## src/rtl/snake_body_streamer_pkg.sv

```systemverilog
// Shared snake constants, encodings and coordinate type.
// Also used by the graphic block for playfield geometry.
package snake_body_streamer_pkg;

   localparam int X_BLOCKS         = 124;
   localparam int Y_BLOCKS         = 81;
   localparam int SNAKE_LENGTH_MAX = 16;
   localparam int SNAKE_LENGTH_BIT = 4;
   localparam int COORD_W          = 7;

   typedef enum logic [1:0] {
      DIR_UP    = 2'b00,
      DIR_RIGHT = 2'b01,
      DIR_DOWN  = 2'b10,
      DIR_LEFT  = 2'b11
   } dir_t;

   typedef enum logic [1:0] {
      ST_IDLE   = 2'b00,
      ST_UPDATE = 2'b01,
      ST_CHECK  = 2'b10,
      ST_OVER   = 2'b11
   } state_t;

   typedef struct packed {
      logic [COORD_W-1:0] x;
      logic [COORD_W-1:0] y;
   } coord_t;

   localparam coord_t OFF_COORD  = coord_t'({7'd127, 7'd127});
   localparam coord_t INIT_HEAD  = coord_t'({7'd62, 7'd40});
   localparam coord_t INIT_BODY0 = coord_t'({7'd61, 7'd40});
   localparam coord_t INIT_BODY1 = coord_t'({7'd60, 7'd40});

   // Up/down and left/right differ only in the top bit.
   function automatic logic [1:0] opposite(input logic [1:0] d);
      return d ^ 2'b10;
   endfunction

endpackage

```

## src/rtl/snake_body_streamer_next_head.sv

```systemverilog
// Next head position, heading selection and wall detection.
// Purely combinational; head is held when a wall is hit.
module snake_next_head #(
   parameter int X_BLOCKS = snake_body_streamer_pkg::X_BLOCKS,
   parameter int Y_BLOCKS = snake_body_streamer_pkg::Y_BLOCKS
) (
   input  logic [6:0] head_x,
   input  logic [6:0] head_y,
   input  logic [1:0] heading,
   input  logic [1:0] direction,
   output logic [6:0] next_x,
   output logic [6:0] next_y,
   output logic [1:0] new_heading,
   output logic       wall_hit
);
   import snake_body_streamer_pkg::*;

   localparam logic [6:0] X_LAST = 7'(X_BLOCKS - 1);
   localparam logic [6:0] Y_LAST = 7'(Y_BLOCKS - 1);

   // Reject reversal, then step one block or flag the wall
   always_comb begin
      new_heading = (direction == opposite(heading)) ? heading : direction;
      next_x      = head_x;
      next_y      = head_y;
      wall_hit    = 1'b0;
      unique case (new_heading)
         DIR_UP:
            if (head_y == 7'd0) wall_hit = 1'b1;
            else next_y = head_y - 7'd1;
         DIR_RIGHT:
            if (head_x >= X_LAST) wall_hit = 1'b1;
            else next_x = head_x + 7'd1;
         DIR_DOWN:
            if (head_y >= Y_LAST) wall_hit = 1'b1;
            else next_y = head_y + 7'd1;
         default:
            if (head_x == 7'd0) wall_hit = 1'b1;
            else next_x = head_x - 7'd1;
      endcase
   end

endmodule

```

## src/rtl/snake_body_streamer.sv

```systemverilog
// Snake head/body state with a never-stalling body stream.
// Steps are applied in UPDATE, then self-collision is scanned in CHECK.
module snake_body_streamer #(
   parameter int SNAKE_LENGTH_BIT = snake_body_streamer_pkg::SNAKE_LENGTH_BIT,
   parameter int SNAKE_LENGTH_MAX = snake_body_streamer_pkg::SNAKE_LENGTH_MAX,
   parameter int X_BLOCKS         = snake_body_streamer_pkg::X_BLOCKS,
   parameter int Y_BLOCKS         = snake_body_streamer_pkg::Y_BLOCKS
) (
   input  logic                        clock_25,
   input  logic                        reset,
   input  logic                        move_tick,
   input  logic [1:0]                  direction,
   input  logic                        grow,
   input  logic                        restart,
   output logic [6:0]                  snake_head_x,
   output logic [6:0]                  snake_head_y,
   output logic [SNAKE_LENGTH_BIT-1:0] body_count,
   output logic [6:0]                  snake_body_x,
   output logic [6:0]                  snake_body_y,
   output logic [SNAKE_LENGTH_BIT-1:0] snake_length,
   output logic                        game_over,
   output logic                        busy
);
   import snake_body_streamer_pkg::*;

   // Length needs one extra bit so a full array (MAX) is representable.
   localparam int LW = SNAKE_LENGTH_BIT + 1;
   localparam logic [SNAKE_LENGTH_BIT-1:0] LAST_IDX =
      SNAKE_LENGTH_BIT'(SNAKE_LENGTH_MAX - 1);
   localparam logic [LW-1:0] LEN_MAX  = LW'(SNAKE_LENGTH_MAX);
   localparam logic [LW-1:0] LEN_INIT = LW'(2);

   typedef coord_t [SNAKE_LENGTH_MAX-1:0] body_t;

   function automatic body_t body_init();
      body_t b;
      for (int i = 0; i < SNAKE_LENGTH_MAX; i++) b[i] = OFF_COORD;
      b[0] = INIT_BODY0;
      b[1] = INIT_BODY1;
      return b;
   endfunction

   state_t                      state;
   state_t                      state_n;
   coord_t                      head;
   coord_t                      next_head;
   coord_t                      snake_body;
   dir_t                        heading;
   dir_t                        step_dir;
   dir_t                        pend_dir;
   logic [1:0]                  new_heading;
   logic                        step_grow;
   logic                        pend_grow;
   logic                        pending;
   logic                        wall_hit;
   logic                        grow_ok;
   logic                        scan_done;
   logic                        scan_hit;
   logic [LW-1:0]               len;
   logic [LW-1:0]               scan_idx;
   logic [SNAKE_LENGTH_BIT-1:0] rd_idx;
   body_t                       body;

   snake_next_head #(
      .X_BLOCKS (X_BLOCKS),
      .Y_BLOCKS (Y_BLOCKS)
   ) u_next_head (
      .head_x      (head.x),
      .head_y      (head.y),
      .heading     (heading),
      .direction   (step_dir),
      .next_x      (next_head.x),
      .next_y      (next_head.y),
      .new_heading (new_heading),
      .wall_hit    (wall_hit)
   );

   assign scan_done = (scan_idx == len);
   assign scan_hit  = !scan_done &&
                      (body[scan_idx[SNAKE_LENGTH_BIT-1:0]] == head);
   assign grow_ok   = step_grow && (len < LEN_MAX);
   assign rd_idx    = (body_count == LAST_IDX) ? '0 : body_count + 1'b1;

   assign busy      = (state == ST_UPDATE) || (state == ST_CHECK);
   assign game_over = (state == ST_OVER);

   assign snake_head_x = head.x;
   assign snake_head_y = head.y;
   assign snake_body_x = snake_body.x;
   assign snake_body_y = snake_body.y;
   // A full array of MAX entries wraps to zero on this narrower port.
   assign snake_length = len[SNAKE_LENGTH_BIT-1:0];

   // FSM state register
   always_ff @(posedge clock_25 or negedge reset) begin
      if (!reset) state <= ST_IDLE;
      else        state <= state_n;
   end

   // FSM next state; restart overrides everything
   always_comb begin
      state_n = state;
      unique case (state)
         ST_IDLE:
            if (pending || move_tick) state_n = ST_UPDATE;
         ST_UPDATE:
            state_n = wall_hit ? ST_OVER : ST_CHECK;
         ST_CHECK:
            if (scan_hit)       state_n = ST_OVER;
            else if (scan_done) state_n = ST_IDLE;
         default:
            state_n = ST_OVER;
      endcase
      if (restart) state_n = ST_IDLE;
   end

   // Step capture, pending tick, head/body update and scan index
   always_ff @(posedge clock_25 or negedge reset) begin
      if (!reset) begin
         head      <= INIT_HEAD;
         heading   <= DIR_RIGHT;
         body      <= body_init();
         len       <= LEN_INIT;
         scan_idx  <= '0;
         step_dir  <= DIR_RIGHT;
         step_grow <= 1'b0;
         pending   <= 1'b0;
         pend_dir  <= DIR_RIGHT;
         pend_grow <= 1'b0;
      end else if (restart) begin
         head      <= INIT_HEAD;
         heading   <= DIR_RIGHT;
         body      <= body_init();
         len       <= LEN_INIT;
         scan_idx  <= '0;
         step_grow <= 1'b0;
         pending   <= 1'b0;
         pend_grow <= 1'b0;
      end else begin
         unique case (state)
            ST_IDLE:
               if (pending) begin
                  step_dir  <= pend_dir;
                  step_grow <= pend_grow;
                  pending   <= 1'b0;
               end else if (move_tick) begin
                  step_dir  <= dir_t'(direction);
                  step_grow <= grow;
               end
            ST_UPDATE: begin
               scan_idx <= '0;
               if (!wall_hit) begin
                  heading <= dir_t'(new_heading);
                  head    <= next_head;
                  body[0] <= head;
                  for (int i = 1; i < SNAKE_LENGTH_MAX; i++)
                     if (i < int'(len) || (grow_ok && i == int'(len)))
                        body[i] <= body[i-1];
                  if (grow_ok) len <= len + 1'b1;
               end
            end
            ST_CHECK:
               scan_idx <= scan_idx + 1'b1;
            default:
               pending <= 1'b0;
         endcase
         if (busy && move_tick && !pending) begin
            pending   <= 1'b1;
            pend_dir  <= dir_t'(direction);
            pend_grow <= grow;
         end
      end
   end

   // Body stream: index and entry advance together every cycle
   always_ff @(posedge clock_25 or negedge reset) begin
      if (!reset) begin
         body_count <= '0;
         snake_body <= INIT_BODY0;
      end else begin
         body_count <= rd_idx;
         snake_body <= ({1'b0, rd_idx} < len) ? body[rd_idx] : OFF_COORD;
      end
   end

endmodule

```

## config.mk

```make
export PLATFORM = asap7
export DESIGN_NAME = snake_body_streamer
export DESIGN_NICKNAME = d
export VERILOG_FILES = /design/src/rtl/snake_body_streamer_pkg.sv /design/src/rtl/snake_body_streamer_next_head.sv /design/src/rtl/snake_body_streamer.sv
export SDC_FILE = /design/constraint.sdc
export NUM_CORES = 1
export LEC_CHECK = 0
export BUFFER_PORTS_ARGS = -buffer_cell BUFx2_ASAP7_75t_R
export CAP_MARGIN = 20
export CORE_AREA = 1.5 1.5 33.6 17.8
export CORNER = TC
export CTS_CLUSTER_SIZE = 24
export DETAILED_ROUTE_END_ITERATION = 8
export DIE_AREA = 0 0 35.1 19.3
export PLACE_DENSITY = 0.81
export SLEW_MARGIN = 20
export SYNTH_ARGS = -nofsm -noshare
export SYNTH_HDL_FRONTEND = slang
export SYNTH_SLANG_ARGS = --single-unit
```

## constraint.sdc

```tcl
# times in ps, capacitances in fF
create_clock -name clock_25 -period 760 [get_ports clock_25]
set_clock_uncertainty 20 [all_clocks]
set_input_delay 38 -clock clock_25 [delete_from_list [all_inputs] [get_ports clock_25]]
set_output_delay 38 -clock clock_25 [all_outputs]
set_load 2 [all_outputs]
```

==> results of run 1 <==
## final cells by class
| class | instances | area (µm²) | area share (%) |
|---|---|---|---|
| flip-flops and latches | 277 | 105 | 37.1 |
| inverters | 192 | 8.49 | 3.00 |
| well taps | 148 | 4.32 | 1.53 |
| repair buffers | 91 | 8.59 | 3.04 |
| tie cells | 277 | 12.1 | 4.29 |
| clock inverters | 3 | 0.467 | 0.165 |
| clock buffers | 25 | 6.27 | 2.22 |
| multi-input cells | 1343 | 137 | 48.6 |
## tightest hold or removal path: stages
cell,delay (ps)
BUFx2,13
BUFx2,15
BUFx2,16
BUFx8,24
BUFx6f,37
## metrics by stage
stage	total power, mW	util [%]	setup WS [ps]
floorplan	0.909	-	352
global placement	0.962	53.4	201
detailed placement	0.970	53.5	195
CTS	1.29	55.1	192
global route	1.34	55.3	169
finish	1.31	55.3	190
## state kept, by name, summed over array words and instances (netlist names), 2 cells and up
name / flops
snake_head_y: 7
snake_head_x: 7
scan_idx: 5
snake_body_x: 7
body: 224
state: 2
pend_dir: 2
body_count: 4
step_dir: 2
heading: 2
snake_body_y: 7
len: 5
## cells by family after synthesis
kind of cell	count (synthesis)	synth area share (%)
and+or+nand+nor	714	24.0
AOI/OAI and AO/OA	597	25.9
buffers and inverters	371	8.46
DFF	277	39.6
xor gates and xnor gates	28	1.70
adders and majority gates	4	0.253
other	1	0.0165
## layer usage
| metal | track usage (%) | up-vias |
|---|---|---|
| M7 | 0.0762 | - |
| M6 | 0.169 | 6 |
| M5 | 1.58 | 12 |
| M4 | 4.20 | 162 |
| M3 | 23.9 | 2052 |
| M2 | 28.4 | 11200 |
| M1 | - | 7037 |
## cell usage in the layout (no fill, tap or decap), types with 4 or more instances in the layout
| master | n |
|---|---|
| AND5x1 | 9 |
| INVx1 | 188 |
| BUFx8 | 9 |
| AO32x1 | 16 |
| OA211x2 | 181 |
| OR4x1 | 6 |
| OA22x2 | 15 |
| AO22x1 | 16 |
| AND3x1 | 125 |
| BUFx3 | 11 |
| AOI22x1 | 4 |
| BUFx2 | 63 |
| AO221x1 | 8 |
| XNOR2x2 | 24 |
| OA33x2 | 20 |
| NAND2x1 | 290 |
| DFFASRHQNx1 | 277 |
| AND4x1 | 25 |
| TIEHIx1 | 277 |
| BUFx16f | 14 |
| OA222x2 | 8 |
| AOI21x1 | 129 |
| AO21x1 | 83 |
| OR3x1 | 115 |
| BUFx6f | 15 |
| NOR2x1 | 30 |
| OR2x2 | 10 |
| AND2x2 | 98 |
| OAI21x1 | 32 |
| OA21x2 | 77 |
## synth_stat cells (4+ instances only)
cell type / number
OA22x2: 15
AO32x1: 16
OA21x2: 77
BUFx2: 146
AND2x2: 98
BUFx3: 25
OR2x2: 10
AO21x1: 83
OA211x2: 181
AOI22x1: 4
OR3x1: 115
AND3x1: 125
AO221x1: 8
DFFASRHQNx1: 277
BUFx6f: 7
AO22x1: 16
AND5x1: 9
XNOR2x2: 24
AOI21x1: 129
OAI21x1: 32
OA33x2: 20
NAND2x1: 290
AND4x1: 25
OA222x2: 8
NOR2x1: 30
INVx1: 189
OR4x1: 6
## power by group through the flow
stage | Sequential (mW) | Combinational [mW] | Clock (mW)
floorplan | 0.487 | 0.421 | 0
global placement | 0.509 | 0.453 | 0
detailed placement | 0.510 | 0.459 | 0
CTS | 0.501 | 0.465 | 0.329
global route | 0.504 | 0.494 | 0.342
finish | 0.502 | 0.479 | 0.331
## how the worst max path moves through the flow
stage | start | to | slack, ps | depth (start not counted)
after detailed placement | step_dir[0] | body[68] | 195 | 9
final | step_dir[0] | body[68] | 190 | 9
after CTS | step_dir[0] | body[68] | 192 | 9
after global placement | step_dir[0] | body[68] | 201 | 9
after floorplan | step_dir[0] | body[22] | 352 | 11
after global routing | step_dir[0] | body[68] | 169 | 9
==> flow_metrics.tcl, run 1 <==
set metrics [dict create \
    holdBufCountCts 18 \
    grt_first_pass_wirelength_um 10200 \
    die_w_um 35.1 \
    rsz0062_at_grt "no" \
    tightest_slew_ps 266 \
    cts_buffer_depth 3 \
    p_switching_mw 0.500 \
    yosys_register_bits 277 \
    arrival_ps 620 \
    r2r_setup_slack_ps 190 \
    cp_data_required_time_ps 810 \
    layout-drive-gt1-share_pct 25.7 \
    min_period_ps 570 \
    synthTopCellsByArea "DFFASRHQNx1 40%, NAND2x1 9.6%, OA211x2 8.0%" \
    grt_max_degree 143 \
    p_seq_share_pct 38.3 \
    grt_overflow 0 \
    portBuffers 44 \
    via_per_inst 8.68 \
    slowest_stage "DFFASRHQNx1" \
    cts_sinks 277 \
    nets 2207 \
    finalSetupViolCount 0 \
    r2r_end "body[68]" \
    m2_length_um 2110 \
    fmax_mhz 1750 \
    max_stage_delay_ps 112 \
    num_rows 59 \
    ys.flop_type "DFFASRHQNx1" \
    cts_setup_buffers 0 \
    leakage_nw 246 \
    path_class "flop to flop" \
    post-route-period-util_pct 75.0 \
    netlist_area_um2 265 \
    htreeDepth 1 \
    slew_headroom_pct 16.9 \
    cts_tree "built" \
    yosysSeqAreaShare_pct 39.6 \
    crit_family "compound AO/OA/AOI/OAI gates" \
    synth.distinct_cells 44 \
    routed_wl_um 6900 \
    grt_pass1_vias 17200 \
    place_inst 2305 \
    die_y_um 19.3 \
    report.final.slew_viol_count 0 \
    tns_ps 0 \
    synth_top_area_cell "DFFASRHQNx1" \
    clock_latency_ps 90 \
    synth_top_area_share_pct 39.6 \
    critPathLaunchType "flop" \
    finalHoldViolCount 0 \
    firstDrtPassIters 4 \
    fin_cells 2356 \
    design_area_um2 283 \
    place.gp.congestion 0.605 \
    hold_path_class "input pin to async pin" \
    synthArstFlopShare_pct 100 \
    pwr-share-comb_pct 36.5 \
    ff2ff_path_depth 9 \
    grtUsageTotal_pct 11.9 \
    num_antenna_cells 0 \
    wl_per_cell_um 2.93 \
    drt-initial-drc-count 797 \
    crit_chain "XNOR2x1 > OR2x2 > AND3x1 > AOI21x1 > OAI21x1 > BUFx3 > AO21x1 > OR3x1 > OA21x2" \
    dpl_cell_area_um2 274 \
    dr_wl_m3_um 3330 \
    core-area_um2 511 \
    outcome "finished clean" \
    start_util_pct 51.8 \
    clk_pin_slew_ps 21 \
    cts-root-buf "BUFx8" \
    avgSynthCellArea_um2 0.133 \
    fillCellCount 2570 \
    top_layer "M7" \
    p_per_area_nw_per_um2 4640 \
    place_hpwl_um 4380 \
    irDropWorstVdd_mv 2.37 \
    ant_nets 0 \
    hold-worst-slack_ps 0.514 \
    cap_violations 0 \
    r2r_start "step_dir[0]" \
    yosysWarnings 1 \
    sw_frac_of_total_pct 38.1 \
    cp_num_buf_inv 1 \
    p_int_mw 0.811 \
    cp_max_fo 32 \
    end_kind "flop" \
    io_pins 45 \
    p_clk_share_pct 25.2 \
    drc 0 \
    num_vias 20500 \
    m4_length_um 1280 \
    cts_buffers 16 \
    die_area_um2 677 \
    synthCells 1992 \
    area_growth_pct 6.72 \
]
No activity file was read; power rests on OpenSTA's default activity.
==> inputs of run 2 (changes only) <==
Settings changed: PLACE_DENSITY 0.81 to 0.84.
Clock period 760 ps to 510 ps, I/O delays scaled along.
==> run 2 against run 1 <==
The flow now finishes with violations (negative setup slack). Routed wire length fell by 0.43%. Flip-flop and latch count did not move. Power rose by 50%. Cell count rose by 1.2%. Count of clock-buffer cells in the layout fell by 2. Register-to-register slack got worse by 200 ps. Global-route usage barely moved. First-iteration DRC count fell by 10%. Sequential share of layout area fell by 0.34 points. Final area rose by 0.93%. Clock power rose by 46%. Core utilization rose by 0.51 points. Critical path type unchanged.
==> flow_metrics.tcl, run 2 (synthesis results as in run 1) <==
set metrics [dict create \
    die_w_um 35.1 \
    fmax_mhz 1920 \
    clk_pin_slew_ps 19 \
    cp_data_required_time_ps 554 \
    p_switching_mw 0.750 \
    layout_common_cells "290 x NAND2x1, 277 x DFFASRHQNx1, 277 x TIEHIx1, 188 x INVx1, 181 x OA211x2" \
    grtUsageTotal_pct 11.9 \
    cts_sinks 277 \
    place.gp.congestion 0.620 \
    via_per_inst 8.69 \
    total_power_mw 1.96 \
    outcome "finished, violations left" \
    nets 2237 \
    setup_slack_ps -10.9 \
    start_util_pct 51.8 \
    tightest_slew_ps 231 \
    final_common_cell "NAND2x1" \
    leakage_nw 251 \
    cts_buffers 16 \
    fillCellCount 2498 \
    cts_tree "built" \
    irDropWorstVdd_mv 3.56 \
    path_class "flop to flop" \
    wl_per_cell_um 2.88 \
    finalHoldViolCount 0 \
    layout-drive-gt1-share_pct 26.6 \
    grt_pass1_vias 17400 \
    p_clk_share_pct 24.5 \
    sw_frac_of_total_pct 38.2 \
    firstDrtPassIters 4 \
    cts-root-buf "BUFx8" \
    p_seq_share_pct 37.6 \
    critPathLaunchType "flop" \
    tns_ps -10.9 \
    routed_wl_um 6870 \
    io_pins 45 \
    core-area_um2 511 \
    fin_cells 2385 \
    cts_buffer_depth 3 \
    grt_overflow 0 \
    hold_path_class "input pin to flop" \
    arrival_ps 565 \
    report.final.slew_viol_count 0 \
    drt-initial-drc-count 716 \
    htreeDepth 1 \
    dpl_worst_slack_ps 42.2 \
    violations "negative setup slack" \
    p_int_mw 1.21 \
    pwr-share-comb_pct 37.9 \
    p_per_area_nw_per_um2 6880 \
    cp_max_fo 126 \
    area_growth_pct 7.71 \
    cts_setup_buffers 0 \
    largest_register_ffs 224 \
    finalSetupViolCount 1 \
    portBuffers 44 \
    drc 0 \
    num_antenna_cells 0 \
    rsz0062_at_grt "no" \
    num_rows 59 \
    cap_violations 0 \
    num_vias 20700 \
    post-route-period-util_pct 102 \
    place_hpwl_um 4480 \
    slew_headroom_pct 27.8 \
    place_inst 2333 \
    regMostFlops "body" \
    ant_nets 0 \
    min_period_ps 521 \
    grt_max_degree 183 \
    holdBufCountCts 22 \
    die_y_um 19.3 \
    die_area_um2 677 \
    grt_first_pass_wirelength_um 10200 \
    clock_latency_ps 88 \
    end_kind "flop" \
]
run 2: path summary, 6_finish.rpt:
kind / startpoint / endpoint / slack, ps / cells after the start
worst max-delay path: scan_idx[0] / state[0] / -11 / 9
worst min-delay path: grow / step_grow / 2 / 5
worst max register to register: scan_idx[0] / state[0] / -11 / 9
worst min register to register: body[127] / body[127] / 37 / 1
max in group asynchronous: reset / body[160] / 319 / 6
min in group asynchronous: reset / pend_grow / 9 / 6
run 2: power groups by stage:
| stage | Clock [mW] | Combinational [mW] | Sequential [mW] |
|---|---|---|---|
| after global routing | 0.494 | 0.768 | 0.741 |
| final | 0.482 | 0.744 | 0.738 |
| after detailed placement | 0 | 0.717 | 0.751 |
| after global placement | 0 | 0.708 | 0.749 |
| after floorplan | 0 | 0.628 | 0.726 |
| after CTS | 0.477 | 0.726 | 0.737 |
run 2: metal layers:
metal | share of wire [%] | GRT usage [%] | vias up | wire length [µm]
M1 | - | - | 7097 | -
M2 | 28 | 27.8 | 11200 | 1940
M3 | 48 | 23.8 | 2267 | 3300
M4 | 21 | 4.34 | 150 | 1430
M5 | 2.8 | 1.99 | 6 | 193
M6 | 0.087 | 0 | 0 | 6
M7 | 0 | 0 | - | 0
run 2: worst max-delay path, cell delays in order (launching register included):
cell and delay [ps]:
DFFASRHQNx1 73, BUFx24 42, BUFx24 41, OA211x2 88
OA33x2 37, AND3x1 29, XNOR2x2 34, AND3x1 23
AO21x1 20, AND4x1 34
run 2: cell type report:
type	count	area (µm²)	share of cell area, %
clock buffers	23	5.95	2.09
clock inverters	4	0.365	0.128
inverters	192	8.49	2.97
multi-input cells	1343	137	48.2
flip-flops and latches	277	105	36.8
well taps	148	4.32	1.51
tie cells	277	12.1	4.25
repair buffers	121	11.6	4.08
run 2: through the flow:
stage	hold WS, ps	utilization (%)	area (µm²)
2_1_floorplan	-21.2	-	277
3_3_place_gp	16.5	54.1	276
3_5_place_dp	17.9	54.1	276
4_1_cts	0.985	55.6	284
5_1_grt	1.24	55.8	285
6_report	1.85	55.8	285
==> inputs of run 3 (changes only) <==
--- a/config.mk
+++ b/config.mk
@@ -8,9 +8,9 @@
 export BUFFER_PORTS_ARGS = -buffer_cell BUFx2_ASAP7_75t_R
 export CAP_MARGIN = 20
-export CORE_AREA = 1.5 1.5 33.6 17.8
+export CORE_AREA = 1.5 1.5 24.2 24.4
 export CORNER = TC
 export CTS_CLUSTER_SIZE = 24
 export DETAILED_ROUTE_END_ITERATION = 8
-export DIE_AREA = 0 0 35.1 19.3
+export DIE_AREA = 0 0 25.7 25.9
 export PLACE_DENSITY = 0.84
 export SLEW_MARGIN = 20
==> constraint.sdc (replaced) <==
# times in ps, capacitances in fF
create_clock -name clock_25 -period 510 [get_ports clock_25]
set_clock_uncertainty 20 [all_clocks]
set_input_delay 102 -clock clock_25 [delete_from_list [all_inputs] [get_ports clock_25]]
set_output_delay 102 -clock clock_25 [all_outputs]
set_load 2 [all_outputs]
==> run 3 against run 2 <==
The flow still finishes with violations (negative setup slack). Sequential share of layout area is 0.058 points higher. Fmax is 5.8% lower. Cell count is 0.17% higher. Global-route usage is 0.43 points higher. Die area is 1.7% lower. Largest power group is now registers. Highest routed layer unchanged.
==> flow_metrics.tcl, run 3 (synthesis results as in run 1) <==
set metrics [dict create \
    startpoint "scan_idx[0]" \
    cts_buffer_depth 3 \
    leakage_nw 250 \
    p_seq_share_pct 37.4 \
    grt_overflow 0 \
    cts_setup_buffers 0 \
    drt-initial-drc-count 738 \
    num_rows 84 \
    cts-root-buf "BUFx8" \
    cp_num_buf_inv 2 \
    p_int_mw 1.23 \
    cts_buffers 17 \
    layout-drive-gt1-share_pct 26.1 \
    p_per_area_nw_per_um2 6960 \
    clock_latency_ps 89 \
    tightest_slew_ps 263 \
    critPathLaunchType "flop" \
    cap_violations 0 \
    die_area_um2 666 \
    largest_register_ffs 224 \
    layout_common_cells "290 x NAND2x1, 277 x DFFASRHQNx1, 277 x TIEHIx1, 188 x INVx1, 181 x OA211x2" \
    hold-worst-slack_ps 13.2 \
    grt_max_degree 147 \
    final_util_pct 55.4 \
    fillCellCount 2470 \
    r2r_setup_slack_ps -43 \
    irDropWorstVdd_mv 2.61 \
    area_growth_pct 7.54 \
    grtUsageTotal_pct 12.3 \
    place.gp.congestion 0.601 \
    rsz0062_at_grt "no" \
    min_period_ps 553 \
    io_pins 45 \
    firstDrtPassIters 5 \
    regMostFlops "body" \
    place_hpwl_um 4660 \
    hold_path_class "input pin to async pin" \
    post-route-period-util_pct 108 \
    cts_sinks 277 \
    finalHoldViolCount 0 \
    via_per_inst 8.83 \
    cp.depth 9 \
    final_common_cell "NAND2x1" \
    clk_pin_slew_ps 17 \
    grt_first_pass_wirelength_um 10500 \
    cts_tree "built" \
    cts_resized 0 \
    crit_family "compound AO/OA/AOI/OAI gates" \
    holdBufCountCts 0 \
    path_class "flop to flop" \
    core-area_um2 514 \
    fmax_mhz 1810 \
    report.final.slew_viol_count 0 \
    violations "negative setup slack" \
    num_vias 21100 \
    finalSetupViolCount 1 \
    place_inst 2360 \
    fin_cells 2389 \
    nets 2221 \
    arrival_ps 604 \
    cp_max_fo 117 \
    slowest_stage "OA211x2" \
    total_power_mw 1.98 \
    pwr-share-comb_pct 37.1 \
    drc 0 \
    die_w_um 25.7 \
    grt_pass1_vias 18100 \
    setup_slack_ps -42.8 \
    multi_input_area_um2 137 \
    r2r_start "scan_idx[0]" \
    tns_ps -42.8 \
    ff2ff_path_depth 9 \
    ant_nets 0 \
    num_antenna_cells 0 \
    end_kind "flop" \
    sw_frac_of_total_pct 37.7 \
    p_clk_share_pct 25.4 \
    wl_per_cell_um 2.95 \
    portBuffers 44 \
    r2r_end "state[0]" \
    slew_headroom_pct 17.7 \
    crit_chain "BUFx24 > BUFx24 > OA211x2 > OR3x1 > AO33x2 > AOI221x1 > AND5x1 > AO21x1 > AND4x1" \
    outcome "finished, violations left" \
    routed_wl_um 7040 \
    critPathCapture "state[0]" \
    cp_data_required_time_ps 561 \
    htreeDepth 1 \
    start_util_pct 51.5 \
    max_stage_delay_ps 79 \
    p_switching_mw 0.748 \
    regArea_um2 105 \
    crit_path_frequent_cell "BUFx24" \
    die_y_um 25.9 \
]
==> run 3: cell count changes in the layout (fill, tap and decap cells not counted), sizes merged <==
cell	change
INV	-2
BUF	-14
==> run 3: how the worst min path moves through the flow <==
stage / end / slack, ps
after floorplan: body_count[0] / 32
after global placement: body[127] / 38
after detailed placement: body[209] / 38
after CTS: body_count[2] / 13
after global routing: pend_dir[0] / 12
final: body[214] / 13
==> run 3: metrics by stage <==
stage | setup slack (ps) | instance area [µm²]
after detailed placement | 43.3 | 278
after global placement | 47.9 | 277
after CTS | 34.6 | 284
final | -42.8 | 285
after floorplan | 102 | 277
after global routing | 12.3 | 285
==> run 3: final cells by class <==
cell class | instances | share of cell area [%]
clock buffer | 26 | 2.33
clock inverter | 2 | 0.0665
inverter | 192 | 2.98
multi-input combinational | 1343 | 48.2
sequential | 277 | 36.9
tap | 168 | 1.72
tie | 277 | 4.25
timing repair buffer | 104 | 3.54
==> run 3: power by group through the flow <==
| stage | registers, mW | logic [mW] | clock network (mW) |
|---|---|---|---|
| 2_1_floorplan | 0.726 | 0.628 | 0 |
| 3_3_place_gp | 0.751 | 0.704 | 0 |
| 3_5_place_dp | 0.753 | 0.716 | 0 |
| 4_1_cts | 0.740 | 0.717 | 0.502 |
| 5_1_grt | 0.745 | 0.760 | 0.522 |
| 6_report | 0.742 | 0.736 | 0.504 |
==> run 3: per-layer routing <==
metal	wire length (µm)	global-route usage [%]	part of all wire [%]	vias up
M1	-	-	-	7065
M2	2030	28.8	29	11400
M3	3430	24.7	49	2392
M4	1360	4.30	19	172
M5	206	2.25	2.9	13
M6	9	0	0.13	0
M7	0	0	0	-
